### config.mk
export PLATFORM = ihp-sg13g2
export DESIGN_NAME = prga
export DESIGN_NICKNAME = d
export VERILOG_FILES = /design/src/rtl/prga.sv
export SDC_FILE = /design/constraint.sdc
export NUM_CORES = 1
export LEC_CHECK = 0
export BUFFER_PORTS_ARGS = -buffer_cell sg13g2_buf_2
export CAP_MARGIN = 20
export CORE_UTILIZATION = 35
export DETAILED_ROUTE_END_ITERATION = 12
export PLACE_DENSITY = 0.65
export SETUP_SLACK_MARGIN = 0.4
export SYNTH_ARGS = -nofsm -noshare
export SYNTH_HDL_FRONTEND = slang
export SYNTH_SLANG_ARGS = --single-unit
### constraint.sdc
create_clock -name clk -period 2.75 [get_ports clk]
set_input_delay 0.1375 -clock clk [delete_from_list [all_inputs] [get_ports clk]]
set_output_delay 0.1375 -clock clk [all_outputs]
set_load 0.05 [all_outputs]
### src/rtl/prga.sv
// prga - RC4 pseudo-random generation stage.
//
// Uses the S-box that ksa leaves in S memory. Reads a length-prefixed
// ciphertext from CT and writes the length-prefixed plaintext to PT:
//   PT[0] = L, and for k = 1..L:
//   i += 1; j += S[i]; swap S[i], S[j]; PT[k] = S[S[i] + S[j]] ^ CT[k]
// Start is an en/rdy handshake; en is only sampled while rdy = 1.
// All S/CT/PT memories have a synchronous read with 1-cycle latency.
//
// Ports:
//   clk, rst_n            clock; asynchronous active-low reset
//   en / rdy              start request / idle-and-ready
//   s_addr, s_rddata, s_wrdata, s_wren   S-box memory port
//   ct_addr, ct_rddata                   ciphertext memory (read only)
//   pt_addr, pt_wrdata, pt_wren          plaintext memory (write only)
//
// Optional feature, macro PRGA_KS_TAP_EN:
//   adds ks_valid / ks_byte. These expose the keystream byte (pad) during
//   each plaintext byte write. They are 0 at all other times.
//
// Every output is a flop. Its D input is decoded from the next state and
// the next register values. As a result, no output has a combinational
// path from *_rddata, and each state drives its outputs for exactly the
// cycle it is resident.
module prga (
  input  logic       clk,
  input  logic       rst_n,
  input  logic       en,
  output logic       rdy,
  output logic [7:0] s_addr,
  input  logic [7:0] s_rddata,
  output logic [7:0] s_wrdata,
  output logic       s_wren,
  output logic [7:0] ct_addr,
  input  logic [7:0] ct_rddata,
  output logic [7:0] pt_addr,
  output logic [7:0] pt_wrdata,
  output logic       pt_wren
`ifdef PRGA_KS_TAP_EN
  ,
  output logic       ks_valid,
  output logic [7:0] ks_byte
`endif
);

  typedef enum logic [3:0] {
    IDLE      = 4'd0,
    READ_LEN  = 4'd1,
    WAIT_LEN  = 4'd2,
    WRITE_LEN = 4'd3,
    READ_I    = 4'd4,
    WAIT_I    = 4'd5,
    READ_J    = 4'd6,
    WAIT_J    = 4'd7,
    WRITE_I   = 4'd8,
    WRITE_J   = 4'd9,
    READ_PAD  = 4'd10,
    WAIT_PAD  = 4'd11,
    WRITE_PT  = 4'd12
  } state_t;

  state_t     state_r, state_s;
  logic [7:0] i_r, j_r, k_r, len_r, si_r, sj_r, pad_r, ct_byte_r;
  logic [7:0] i_s, j_s, k_s, len_s, si_s, sj_s, pad_s, ct_byte_s;

  logic       rdy_s, s_wren_s, pt_wren_s;
  logic [7:0] s_addr_s, s_wrdata_s, ct_addr_s, pt_addr_s, pt_wrdata_s;
`ifdef PRGA_KS_TAP_EN
  logic       ks_valid_s;
  logic [7:0] ks_byte_s;
`endif

  // Next-state and datapath register update.
  always_comb begin
    state_s   = state_r;
    i_s       = i_r;
    j_s       = j_r;
    k_s       = k_r;
    len_s     = len_r;
    si_s      = si_r;
    sj_s      = sj_r;
    pad_s     = pad_r;
    ct_byte_s = ct_byte_r;
    case (state_r)
      IDLE: begin
        if (en) begin
          state_s = READ_LEN;
          i_s     = 8'd0;
          j_s     = 8'd0;
          k_s     = 8'd0;
        end else begin
          state_s = IDLE;
        end
      end
      READ_LEN: state_s = WAIT_LEN;
      WAIT_LEN: begin
        len_s   = ct_rddata;
        state_s = WRITE_LEN;
      end
      WRITE_LEN: begin
        if (len_r == 8'd0) begin
          state_s = IDLE;
        end else begin
          i_s     = 8'd1;
          k_s     = 8'd1;
          state_s = READ_I;
        end
      end
      READ_I: state_s = WAIT_I;
      WAIT_I: begin
        si_s    = s_rddata;
        j_s     = j_r + s_rddata;
        state_s = READ_J;
      end
      READ_J: state_s = WAIT_J;
      WAIT_J: begin
        sj_s    = s_rddata;
        state_s = WRITE_I;
      end
      WRITE_I:  state_s = WRITE_J;
      WRITE_J:  state_s = READ_PAD;
      READ_PAD: state_s = WAIT_PAD;
      WAIT_PAD: begin
        pad_s     = s_rddata;
        ct_byte_s = ct_rddata;
        state_s   = WRITE_PT;
      end
      WRITE_PT: begin
        // The end test comes before the increment, so k never passes 255.
        if (k_r == len_r) begin
          state_s = IDLE;
        end else begin
          i_s     = i_r + 8'd1;
          k_s     = k_r + 8'd1;
          state_s = READ_I;
        end
      end
      default: state_s = IDLE;
    endcase
  end

  // Output decode from the upcoming state. The outputs are registered next to it.
  always_comb begin
    rdy_s       = 1'b0;
    s_addr_s    = 8'd0;
    s_wrdata_s  = 8'd0;
    s_wren_s    = 1'b0;
    ct_addr_s   = 8'd0;
    pt_addr_s   = 8'd0;
    pt_wrdata_s = 8'd0;
    pt_wren_s   = 1'b0;
`ifdef PRGA_KS_TAP_EN
    ks_valid_s  = 1'b0;
    ks_byte_s   = 8'd0;
`endif
    case (state_s)
      IDLE: rdy_s = 1'b1;
      WRITE_LEN: begin
        pt_addr_s   = 8'd0;
        pt_wrdata_s = len_s;
        pt_wren_s   = 1'b1;
      end
      READ_I: s_addr_s = i_s;
      READ_J: s_addr_s = j_s;
      // When i == j, WRITE_I and WRITE_J store the same byte twice. This is harmless.
      WRITE_I: begin
        s_addr_s   = i_s;
        s_wrdata_s = sj_s;
        s_wren_s   = 1'b1;
      end
      WRITE_J: begin
        s_addr_s   = j_s;
        s_wrdata_s = si_s;
        s_wren_s   = 1'b1;
      end
      READ_PAD: begin
        s_addr_s  = si_s + sj_s;
        ct_addr_s = k_s;
      end
      WRITE_PT: begin
        pt_addr_s   = k_s;
        pt_wrdata_s = pad_s ^ ct_byte_s;
        pt_wren_s   = 1'b1;
`ifdef PRGA_KS_TAP_EN
        ks_valid_s  = 1'b1;
        ks_byte_s   = pad_s;
`endif
      end
      default: rdy_s = 1'b0;
    endcase
  end

  // State, datapath and output registers.
  always_ff @(posedge clk or negedge rst_n) begin
    if (!rst_n) begin
      state_r   <= IDLE;
      i_r       <= 8'd0;
      j_r       <= 8'd0;
      k_r       <= 8'd0;
      len_r     <= 8'd0;
      si_r      <= 8'd0;
      sj_r      <= 8'd0;
      pad_r     <= 8'd0;
      ct_byte_r <= 8'd0;
      rdy       <= 1'b1;
      s_addr    <= 8'd0;
      s_wrdata  <= 8'd0;
      s_wren    <= 1'b0;
      ct_addr   <= 8'd0;
      pt_addr   <= 8'd0;
      pt_wrdata <= 8'd0;
      pt_wren   <= 1'b0;
`ifdef PRGA_KS_TAP_EN
      ks_valid  <= 1'b0;
      ks_byte   <= 8'd0;
`endif
    end else begin
      state_r   <= state_s;
      i_r       <= i_s;
      j_r       <= j_s;
      k_r       <= k_s;
      len_r     <= len_s;
      si_r      <= si_s;
      sj_r      <= sj_s;
      pad_r     <= pad_s;
      ct_byte_r <= ct_byte_s;
      rdy       <= rdy_s;
      s_addr    <= s_addr_s;
      s_wrdata  <= s_wrdata_s;
      s_wren    <= s_wren_s;
      ct_addr   <= ct_addr_s;
      pt_addr   <= pt_addr_s;
      pt_wrdata <= pt_wrdata_s;
      pt_wren   <= pt_wren_s;
`ifdef PRGA_KS_TAP_EN
      ks_valid  <= ks_valid_s;
      ks_byte   <= ks_byte_s;
`endif
    end
  end

endmodule

# Word-level counts from Yosys, hierarchy flattened
# Cells that the tools add are included.
[totals]
inputBits = 19
ff_bits = 111
[op_classes]
n_reduce_logical = 7
eq_ne = 20
mux = 27
bitwise_logic = 1
n_addsub = 4
[op_table]
columns = ["cell", "n"]
rows = [
  ["2-to-1 mux 8 bit", 14],
  ["case mux 8 bit (3 select lines)", 3],
  ["case mux 4 bit (13 select lines)", 1],
  ["case mux 8 bit (2 select lines)", 3],
  ["== test 4 bit, second input constant", 9],
  ["== test 4 x 3 -> 1 bit, second input constant", 6],
  ["adder 8 x 1 -> 8 bit, second input constant", 2],
  ["adder 8 bit", 2],
  ["== test 4 x 2 -> 1 bit, second input constant", 3],
  ["== test 8 bit", 1],
  ["logical NOT 4 bit", 2],
  ["logical NOT 8 bit", 1],
  ["OR reduction 2 bit", 4],
  ["XOR 8 bit", 1],
  ["2-to-1 mux 3 bit", 2],
  ["== test 4 x 1 -> 1 bit, second input constant", 1],
  ["2-to-1 mux 1 bit", 4],
]

# Longest topological paths before layout
# Gate-level depths: netlist (run 1).
[depth]
depth_word = 6
ltp_mapped = 13
ltp_nobuf = 11

# Least setup slack after synthesis (run 1)
# Ideal clock, no wire load.
[synth_timing]
path_type = "flip-flop to flip-flop"
start = "reg state_r[0]"
end = "reg s_addr[7]"
path_stages_with_launch = 14
path_slack_ns = 1.219
t_arrival_ns = 1.398
n_path_buf = 4
setup_time_ns = 0.133
path_cell_list = "dfrbpq_1 -> buf_16 -> nand3b_1 -> buf_4 -> nand2b_1 -> buf_2 -> buf_2 -> mux2_1 -> xor2_1 -> inv_1 -> nand2_1 -> a21oi_1 -> a221oi_1 -> nand4_1"
[synth_between]
word_cells_on_any_way = 27
cone_classes = "1 x add/sub; 17 x eq/ne; 6 x mux; 3 x reduce/logical"
[synth_rtl]
columns = ["item", "line", "source"]
rows = [
  ["start: declaration", "62", "state_t state_r, state_s;"],
  ["start signal: assignment", "218", "state_r <= state_s;"],
  ["== test 4 x 3 -> 1 bit", "84", "case (state_r)"],
  ["2-to-1 mux 8 bit", "84", ""],
  ["named net si_s[7]", "64", "logic [7:0] i_s, j_s, k_s, len_s, si_s, sj_s, pad_s, ct_byte_s;"],
  ["adder 8 bit", "177", "s_addr_s = si_s + sj_s;"],
  ["case mux 8 bit (3 select lines)", "156", "case (state_s)"],
  ["named net s_addr_s[7]", "67", "logic [7:0] s_addr_s, s_wrdata_s, ct_addr_s, pt_addr_s, pt_wrdata_s;"],
  ["end signal: assignment", "228", "s_addr <= s_addr_s;"],
  ["end: declaration", "30", "output logic [7:0] s_addr,"],
]
# The timed path passes the listed nets, and every way through them passes these cells.

# Worst setup path after layout (run 1)
[layout_timing]
start = "reg state_r[2]"
end = "reg s_addr[6]"
# Same word-level chain as after synthesis.

==> flow_summary.yaml, run 1 <==
worst_setup_path:
  path_buf_inv: 2
  cpLargestDelayFamily: "simple AND/OR/NAND/NOR gates"
  crit_end: "s_addr[6]"
  worst-path-max-fanout: 8
  critPathSlowestCell: "nand3b_1"
  timing.rr.start: "state_r[2]"
  worstRegToRegCells: 11
  critPathRequiredTime_ns: 2.93
  worst-path-stages: 11
  start_kind: "flop"
  cp_slowest_stage_delay_ns: 0.32
  cp-startpoint: "state_r[2]"
  cp_cell_sequence: "nand3b_1, nand2b_1, buf_1, buf_1, mux2_1, and2_1, nand2b_1, nor2_1, o21ai_1, nand4_1, nand3_1"
  endpoint_kind: "flop"
  regToRegEndpoint: "s_addr[6]"
  r2r_slack_ns: 0.64
  arrival_ns: 2.29
  setup.worst_path.class: "flop to flop"
placement:
  dp_hpwl_um: 14000
  place_inst: 593
  gp_congestion: 0.466
  io_buffer_count: 61
clock_tree:
  hold_buffers: 7
  postCtsSetupRepairBufs: 0
  cts_root_buf: "buf_8"
  cts_tree: "built"
  cts_resized: 0
  h-tree-depth: 4
  path_clk_slew_ns: 0.03
  cts_made_buffers: 17
  clockBufferDepth: 2
  clk_latency_ns: 0.30
  cts.sinks: 95
finish:
  synthToLayoutAreaGrowth_pct: 15.2
  drive_gt1_frac: 0.138
  final_util: 0.415
  final-seq-area_um2: 4650
  multiInputGateArea_um2: 3630
  nFillCells: 1480
  antennaDiodeCount: 0
  stdcell_count: 618
  nets: 638
pwr:
  power_w: 0.00561
  ir_worst_vdd_mv: 4.63
  p_leak_nw: 959
  power_density_nw_per_um2: 551
synthesis:
  synth_xor_area_frac: 0.0443
  synth_compound_area_frac: 0.145
  synth_top_area_frac: 0.526
  synth_cell_type_count: 34
  post_synth.cell_area_avg_um2: 16.7
  synth_fp_nets: 550
  synth-seq-cells: 95
  ys_warn_count: 1
  syn_area_um2: 8850
  synth_comb_area_leader: "simple AND/OR/NAND/NOR gates"
  netlist_instances: 531
  synthTopCellsByCount: "dfrbpq_1 (95), o21ai_1 (70), nor2_1 (50)"
  synth_top_area_cell: "dfrbpq_1"
  synthMuxAreaShare: 0.0410
  synthSimpleGateAreaFrac: 0.179
  ys_dominant_reg_cell: "dfrbpq_1"
  yosysMostFrequentCell: "dfrbpq_1"
  ys_seq_area_frac: 0.526
  synth_area_leaders: "dfrbpq_1 (53%), o21ai_1 (7.2%), mux2_1 (4.1%), nor2_1 (4.1%), nand2_1 (3.4%)"
sta:
  slew_headroom: 0.859
  worst-slew-pin-transition_ns: 0.353
  fin_hold_ws_ns: 0.0168
  maxSlewViolCount: 0
  rsz0062_at_grt: "no"
  skew_ns: 0.00807
  period_minus_slack_ns: 2.11
  fmax_mhz: 474
  setup_tns_ns: 0
  drv_fanout: 1
  setup_violations: 0
  final_hold_viol_count: 0
  fin_crit_sh: 0.768
drt:
  drt_pre_antenna_iters: 4
  drt_iter0_drc: 207
  wl_per_cell_um: 28.4
  via_per_inst: 6.49
  metal2Wirelength_um: 8770
  wl_metal4_um: 574
  postRouteAntennaNets: 0
  routed_wl_um: 17600
  vias: 4008
  wl_metal3_um: 8240
  drc: 0
run_status:
  outcome: "finished, violations left"
  violations: "fanout limit"
die:
  die_w_um: 194
  core_area_um2: 24500
  ios: 62
  start_util: 0.360
  die_h_um: 194
  core.rowCount: 41
  die-area_um2: 37600
  tapCellCount: 0
grt:
  grt_pass1_wl_um: 27400
  grt_usage: 0.0643
  grt_pass1_vias: 4028
  antenna_found_initial: 0
  grt_max_degree: 17
  grt-ovfl-total: 0
run:
  drv_cap: 0
hold_path:
  min-delay-path-class: "input port to flop"
[sequential cells by signal, summed over array words and instances, names as in the netlist, 4 cells and up]
| signal | count |
|---|---|
| len_r | 8 |
| ct_addr | 8 |
| s_wrdata | 8 |
| i_r | 8 |
| state_r | 4 |
| j_r | 8 |
| k_r | 8 |
| si_r | 8 |
| pt_addr | 8 |
| s_addr | 8 |
| sj_r | 8 |
| pt_wrdata | 8 |
[worst min-delay path by stage]
stage / from / endpoint / slack (ns) / cells past startpoint
after global placement: ct_rddata[6] / pt_wrdata[6] / 0.30 / 2
after CTS: ct_rddata[2] / pt_wrdata[2] / 0.004 / 2
final: ct_rddata[2] / pt_wrdata[2] / 0.02 / 2
after detailed placement: ct_rddata[7] / pt_wrdata[7] / 0.30 / 2
after floorplan: ct_rddata[1] / pt_wrdata[1] / 0.22 / 1
after global routing: ct_rddata[2] / pt_wrdata[2] / 0.01 / 2
[where the power goes]
group          internal [W]  switching, W
clock network      0.000871      0.000397
logic              0.000647       0.00111
registers           0.00242      0.000169
total               0.00393       0.00168
[metal layers]
metal | global-route usage | up-vias | share of wire
Metal1 | - | 2064 | -
Metal2 | 0.150 | 1844 | 0.50
Metal3 | 0.111 | 98 | 0.47
Metal4 | 0.000830 | 2 | 0.033
Metal5 | 0 | - | 0.000057
[cells by family (layout without fill, tap and decap cells)]
family / Yosys count / in the layout
simple gates: 183 / 183
compound gates: 130 / 130
buf+inv: 76 / 163
mux: 20 / 20
xor+xnor: 27 / 27
flops: 95 / 95
[per-stage QoR]
step	area, um^2	worst slack [ns]
6_report	10200	0.639
5_1_grt	10200	0.475
4_1_cts	10200	0.694
3_5_place_dp	9320	0.690
3_3_place_gp	9320	0.781
2_1_floorplan	8850	1.22
[layout make-up]
type / count / area share
repair buffers: 106 / 0.0926
clock buffers: 17 / 0.0735
inverters: 39 / 0.0208
multi-input cells: 360 / 0.356
clock inverters: 1 / 0.000534
flip-flops and latches: 95 / 0.457
[cells in the final DEF, fill, tap and decap left out, drive strengths merged]
cell and instances:
and3 2, dlygate4sd3 7, or2 9, xnor2 20
nor2b 4, nor4 7, a22oi 19, a21oi 28
a221oi 8, a21o 5, nor3 15, mux2 20
nand3b 3, buf 116, and2 13, dfrbpq 95
nor2 51, nand3 14, o21ai 70, or3 4
and4 1, nand2b 8, xor2 7, nand4 9
nand2 43, inv 40
Power figures use the tool's default switching activity.
==> run 2: changes to the inputs <==
==> constraint.sdc (replaced) <==
create_clock -name clk -period 2 [get_ports clk]
set_input_delay 0.1 -clock clk [delete_from_list [all_inputs] [get_ports clk]]
set_output_delay 0.1 -clock clk [all_outputs]
set_load 0.05 [all_outputs]
==> run 2 against run 1 <==
  * The run still ends with fanout limit unresolved
  * Die area unchanged
  * Global-route usage is 0.24 points higher
  * Critical path type unchanged
  * Setup slack worse by 0.33 ns
  * Clock power up 38%
  * Critical endpoint unchanged
  * Via count rose by 6.0%
==> flow_summary.yaml, run 2 (synthesized netlist as in run 1, its figures left out) <==
drt:
  wl_metal3_um: 8350
  vias: 4248
  wl_metal4_um: 848
  drt_iter0_drc: 319
  drc: 0
  drt_pre_antenna_iters: 5
  metal2Wirelength_um: 9450
  wl_per_cell_um: 28.2
  via_per_inst: 6.42
  postRouteAntennaNets: 0
  routed_wl_um: 18700
clock_tree:
  cts_root_buf: "buf_8"
  clk_latency_ns: 0.30
  cts.sinks: 95
  clockBufferDepth: 2
  path_clk_slew_ns: 0.03
  cts_tree: "built"
  cts_made_buffers: 17
  h-tree-depth: 4
grt:
  use_metal4: 0.00119
  grtUsagemetal3: 0.108
  grt_pass1_vias: 4211
  grt_pass1_wl_um: 28300
  grt-ovfl-total: 0
  use_metal2: 0.164
  busiest_layer: "Metal2"
  grt_max_degree: 17
  grt_usage: 0.0668
  antenna_found_initial: 0
die:
  start_util: 0.360
  die-area_um2: 37600
  tapCellCount: 0
  ios: 62
  core_area_um2: 24500
  core.rowCount: 41
  die_w_um: 194
  die_h_um: 194
hold_path:
  min-delay-path-class: "input port to flop"
  worst_hold_path.endpoint: "pt_wrdata[0]"
  min_from: "s_rddata[0]"
  hold-path-cell-count: 3
sta:
  maxSlewViolCount: 0
  skew_ns: 0.0119
  final_hold_viol_count: 0
  setup_tns_ns: 0
  setup_violations: 0
  fmax_mhz: 591
  slew_headroom: 0.845
  period_minus_slack_ns: 1.69
  worst-slew-pin-transition_ns: 0.389
  fin_hold_ws_ns: 0.0290
  rsz0062_at_grt: "yes"
  drv_fanout: 1
  fin_crit_sh: 0.846
worst_setup_path:
  timing.rr.start: "state_r[2]"
  critPathRequiredTime_ns: 2.17
  arrival_ns: 1.86
  worstRegToRegCells: 11
  regToRegEndpoint: "s_addr[6]"
  start_kind: "flop"
  setup.worst_path.class: "flop to flop"
  endpoint_kind: "flop"
  worst-path-max-fanout: 5
  r2r_slack_ns: 0.31
pwr:
  combPwrFrac: 0.345
  ir_worst_vdd_mv: 6.58
  p_leak_nw: 930
  p_clk_frac: 0.216
  seqPwrFrac: 0.439
  power_switching_w: 0.00246
  power_density_nw_per_um2: 756
  p_int_w: 0.00565
  swShare: 0.303
placement:
  io_buffer_count: 61
  dp_hpwl_um: 14000
  gp_congestion: 0.462
finish:
  final_common_cell: "dfrbpq_1"
  layout_common_cells: "dfrbpq_1 (88), buf_2 (76), o21ai_1 (70)"
  drive_gt1_frac: 0.189
  nets: 682
  synthToLayoutAreaGrowth_pct: 21.2
  antennaDiodeCount: 0
run_status:
  outcome: "finished, violations left"
  violations: "fanout limit"
run:
  drv_cap: 0
run 2: cell types whose count changed in the layout (fill, tap and decap cells not counted), sizes merged:
cell         change
buf             +40
dlygate4sd3      +4
run 2: worst max-delay path by stage:
stage,startpoint,end,slack [ns],depth (start not counted)
after floorplan,state_r[0],s_addr[7],0.47,13
after global placement,state_r[2],s_addr[7],0.16,11
after detailed placement,state_r[2],s_addr[7],0.12,11
after CTS,state_r[2],s_addr[7],0.38,11
after global routing,state_r[2],s_addr[7],0.23,12
final,state_r[2],s_addr[6],0.31,11
run 2: worst max-delay path, cell delays in order, from the launching register on:
cell and delay, ns:
dfrbpq_2 0.21, nand3b_1 0.12, buf_2 0.12, buf_2 0.08, o21ai_1 0.11, a21oi_1 0.06
o21ai_1 0.17, nand4_1 0.20, and2_1 0.13, a221oi_1 0.18, o21ai_1 0.12, nand3_1 0.06
run 2: area by class of cell:
cell class                 count  area [um^2]
inverter                      39          212
clock inverter                 1         5.44
multi-input combinational    360         3700
clock buffer                  17          749
sequential                    95         4670
fill                        1470        13800
timing repair buffer         150         1390
run 2: metrics by stage:
| step | utilization | instance area, um^2 | instances | total power, W | worst slack, ns |
|---|---|---|---|---|---|
| after global routing | 0.437 | 10700 | 662 | 0.00850 | 0.226 |
| after CTS | 0.429 | 10500 | 645 | 0.00798 | 0.381 |
| after global placement | 0.380 | 9340 | 594 | 0.00593 | 0.162 |
| final | 0.437 | 10700 | 662 | 0.00810 | 0.308 |
| after floorplan | - | 8850 | 531 | 0.00544 | 0.469 |
| after detailed placement | 0.380 | 9340 | 594 | 0.00598 | 0.125 |
run 2: power by group through the flow:
stage	registers, W	clock network (W)	logic (W)
3_5_place_dp	0.00356	0	0.00242
5_1_grt	0.00360	0.00185	0.00304
2_1_floorplan	0.00371	0	0.00172
6_report	0.00356	0.00175	0.00280
3_3_place_gp	0.00356	0	0.00237
4_1_cts	0.00354	0.00178	0.00266
run 2: layer usage:
metal	up-vias	part of all wire
Metal1	2149	-
Metal2	1955	0.51
Metal3	144	0.45
Metal5	-	0
Metal4	0	0.045
run 2: repair_timing:
| action | in CTS | in global routing |
|---|---|---|
| gates resized for setup | 27 | 10 |
| setup buffers | 24 | 15 |
| endpoints found under the setup margin | 10 | 14 |
| hold endpoints to repair | 10 | 2 |
| hold buffers | 9 | 2 |
| pin swaps | 24 | 18 |
==> run 3: changes to the inputs <==
--- a/config.mk
+++ b/config.mk
@@ -5,11 +5,12 @@
 export SDC_FILE = /design/constraint.sdc
 export NUM_CORES = 1
 export LEC_CHECK = 0
+export ABC_AREA = 1
 export BUFFER_PORTS_ARGS = -buffer_cell sg13g2_buf_2
 export CAP_MARGIN = 20
 export CORE_UTILIZATION = 35
 export DETAILED_ROUTE_END_ITERATION = 12
-export PLACE_DENSITY = 0.65
+export PLACE_DENSITY = 0.67
 export SETUP_SLACK_MARGIN = 0.4
 export SYNTH_ARGS = -nofsm -noshare
 export SYNTH_HDL_FRONTEND = slang
==> constraint.sdc (replaced) <==
create_clock -name clk -period 1.5 [get_ports clk]
set_input_delay 0.075 -clock clk [delete_from_list [all_inputs] [get_ports clk]]
set_output_delay 0.075 -clock clk [all_outputs]
set_load 0.05 [all_outputs]
==> run 3 against run 2 <==
  * The run ends with fanout limit, setup timing unresolved
  * Non-clock buffer count increased by 89
  * Power is 35% higher
  * Sequential power rose by 30%
  * Critical endpoint is now s_addr[7]
  * Highest routed layer unchanged
==> flow_summary.yaml, run 3 <==
run_status:
  outcome: "finished, violations left"
  violations: "fanout limit, setup timing"
sta:
  drv_fanout: 1
  setup_tns_ns: -0.569
  fin_crit_sh: 1.09
  maxSlewViolCount: 0
  final_hold_viol_count: 0
  setup_slack_ns: -0.131
  fmax_mhz: 613
  period_minus_slack_ns: 1.63
  skew_ns: 0.0147
  setup_violations: 8
  fin_hold_ws_ns: 0.0249
  worst-slew-pin-transition_ns: 0.256
  rsz0062_at_grt: "yes"
  slew_headroom: 0.898
worst_setup_path:
  start_kind: "flop"
  critPathSlowestCell: "dfrbpq_2"
  critPathRequiredTime_ns: 1.68
  setup.worst_path.class: "flop to flop"
  crit_top_cell: "nand2_2"
  cp_slowest_stage_delay_ns: 0.19
  endpoint_kind: "flop"
  cp_cell_sequence: "buf_2, nor2_2, nand2_2, buf_4, buf_8, o21ai_1, xnor2_1, nand2_2, nand2_2, nand2_2, nand2_2, nand2_2, nand2_2, nand2_2, nand2_1, nand2_1, nand3_1, nand2_1"
  worst-path-max-fanout: 5
  arrival_ns: 1.81
pwr:
  power_density_nw_per_um2: 950
  power_w: 0.0109
  p_leak_nw: 768
  ir_worst_vdd_mv: 17.3
grt:
  grt_pass1_vias: 4181
  grt_pass1_wl_um: 27600
  busiest_layer: "Metal2"
  use_metal2: 0.185
  grt_usage: 0.0693
  grtUsagemetal3: 0.0981
  use_metal4: 0.00347
  grt_max_degree: 17
  antenna_found_initial: 0
  grt-ovfl-total: 0
drt:
  via_per_inst: 5.60
  routed_wl_um: 18200
  drt_iter0_drc: 187
  drt_pre_antenna_iters: 4
  postRouteAntennaNets: 0
  drc: 0
  vias: 4263
  wl_per_cell_um: 23.9
synthesis:
  synthTopCellsByCount: "nand2_1 (109), dfrbpq_1 (95), inv_1 (65)"
  post_synth.cell_area_avg_um2: 16.1
  yosysMostFrequentCell: "nand2_1"
  synth_top_area_frac: 0.574
  synth_fp_nets: 523
  syn_area_um2: 8110
  ys_seq_area_frac: 0.574
  synth_top_area_cell: "dfrbpq_1"
  synth_area_leaders: "dfrbpq_1 (57%), nand2_1 (9.8%), o21ai_1 (6.8%), inv_1 (4.4%), nor2_1 (3.5%)"
  ys_dominant_reg_cell: "dfrbpq_1"
  synth-seq-cells: 95
  netlist_instances: 504
  synth_cell_type_count: 25
  ys_warn_count: 1
finish:
  synthToLayoutAreaGrowth_pct: 41.8
  antennaDiodeCount: 0
  layout_common_cells: "buf_1 (134), buf_2 (92), dfrbpq_1 (80)"
  drive_gt1_frac: 0.331
  final_util: 0.514
  final_common_cell: "buf_1"
  nets: 773
  nFillCells: 1237
  stdcell_count: 761
placement:
  gp_congestion: 0.461
  place_inst: 631
  io_buffer_count: 61
  dp_hpwl_um: 12500
die:
  start_util: 0.363
  die_w_um: 187
  ios: 62
  die_h_um: 187
  tapCellCount: 0
  core.rowCount: 39
  core_area_um2: 22400
  die-area_um2: 35000
clock_tree:
  clk_latency_ns: 0.30
  cts_root_buf: "buf_8"
  cts_tree: "built"
  h-tree-depth: 4
  clockBufferDepth: 2
  cts_made_buffers: 17
  path_clk_slew_ns: 0.03
  cts.sinks: 95
run:
  drv_cap: 0
hold_path:
  min-delay-path-class: "input port to flop"
[run 3: routing by layer]
metal	part of all wire	routed length [um]
Metal4	0.048	867
Metal5	0	0
Metal3	0.38	6980
Metal2	0.57	10300
[run 3: per-stage QoR]
stage	worst slack, ns	cell area [um^2]
detailed placement	-0.0432	9300
floorplan	0.0207	8220
global route	-0.217	11500
finish	-0.131	11500
global placement	-0.0123	9300
CTS	-0.0398	11100
[run 3: cell type report]
type | count | area [um^2] | area share
clock buffers | 25 | 807 | 0.0702
flip-flops and latches | 95 | 4680 | 0.407
multi-input cells | 335 | 3310 | 0.288
clock inverters | 1 | 5.44 | 0.000473
inverters | 66 | 437 | 0.0380
repair buffers | 239 | 2260 | 0.196
[run 3: what timing repair did]
| item | in CTS | in global routing |
|---|---|---|
| hold endpoints to repair | 16 | 1 |
| setup buffers | 71 | 24 |
| setup endpoints to repair | 73 | 79 |
| pin swaps | 48 | 45 |
| hold buffers | 8 | 1 |
| resized for setup | 74 | 51 |
[run 3: report_power, final]
part	internal, W	total [W]	switching, W
clock network	0.00166	0.00243	0.000769
registers	0.00441	0.00463	0.000212
logic	0.00160	0.00387	0.00227
total	0.00767	0.0109	0.00325
[run 3: worst paths after layout]
kind,slack [ns],to,from,depth (start not counted)
max in group asynchronous,1.00,sj_r[4],rst_n,3
worst max-delay path,-0.13,s_addr[7],state_r[3],18
min in group asynchronous,0.16,ct_addr[7],rst_n,2
worst min-delay path,0.02,state_r[0],en,3
worst max register to register,-0.13,s_addr[7],state_r[3],18
worst min register to register,0.33,len_r[3],len_r[3],2
[run 3: kinds of logic (layout without fill, tap and decap cells)]
kind of cell | count (synthesis) | in the layout | share of synthesized area
XOR/XNOR | 30 | 30 | 0.0537
flip-flops | 95 | 95 | 0.574
AO/OA/AOI/OAI | 86 | 86 | 0.0993
AND/OR/NAND/NOR | 219 | 219 | 0.219
buffers and inverters | 74 | 331 | 0.0539
[run 3: critical path: cells and delay by family, from the launching register on]
kind | cells | cell delay, ns
buffers and inverters | 3 | 0.26
AND/OR/NAND/NOR | 13 | 0.76
XOR/XNOR | 1 | 0.16
AO/OA/AOI/OAI | 1 | 0.16
flip-flops | 1 | 0.19
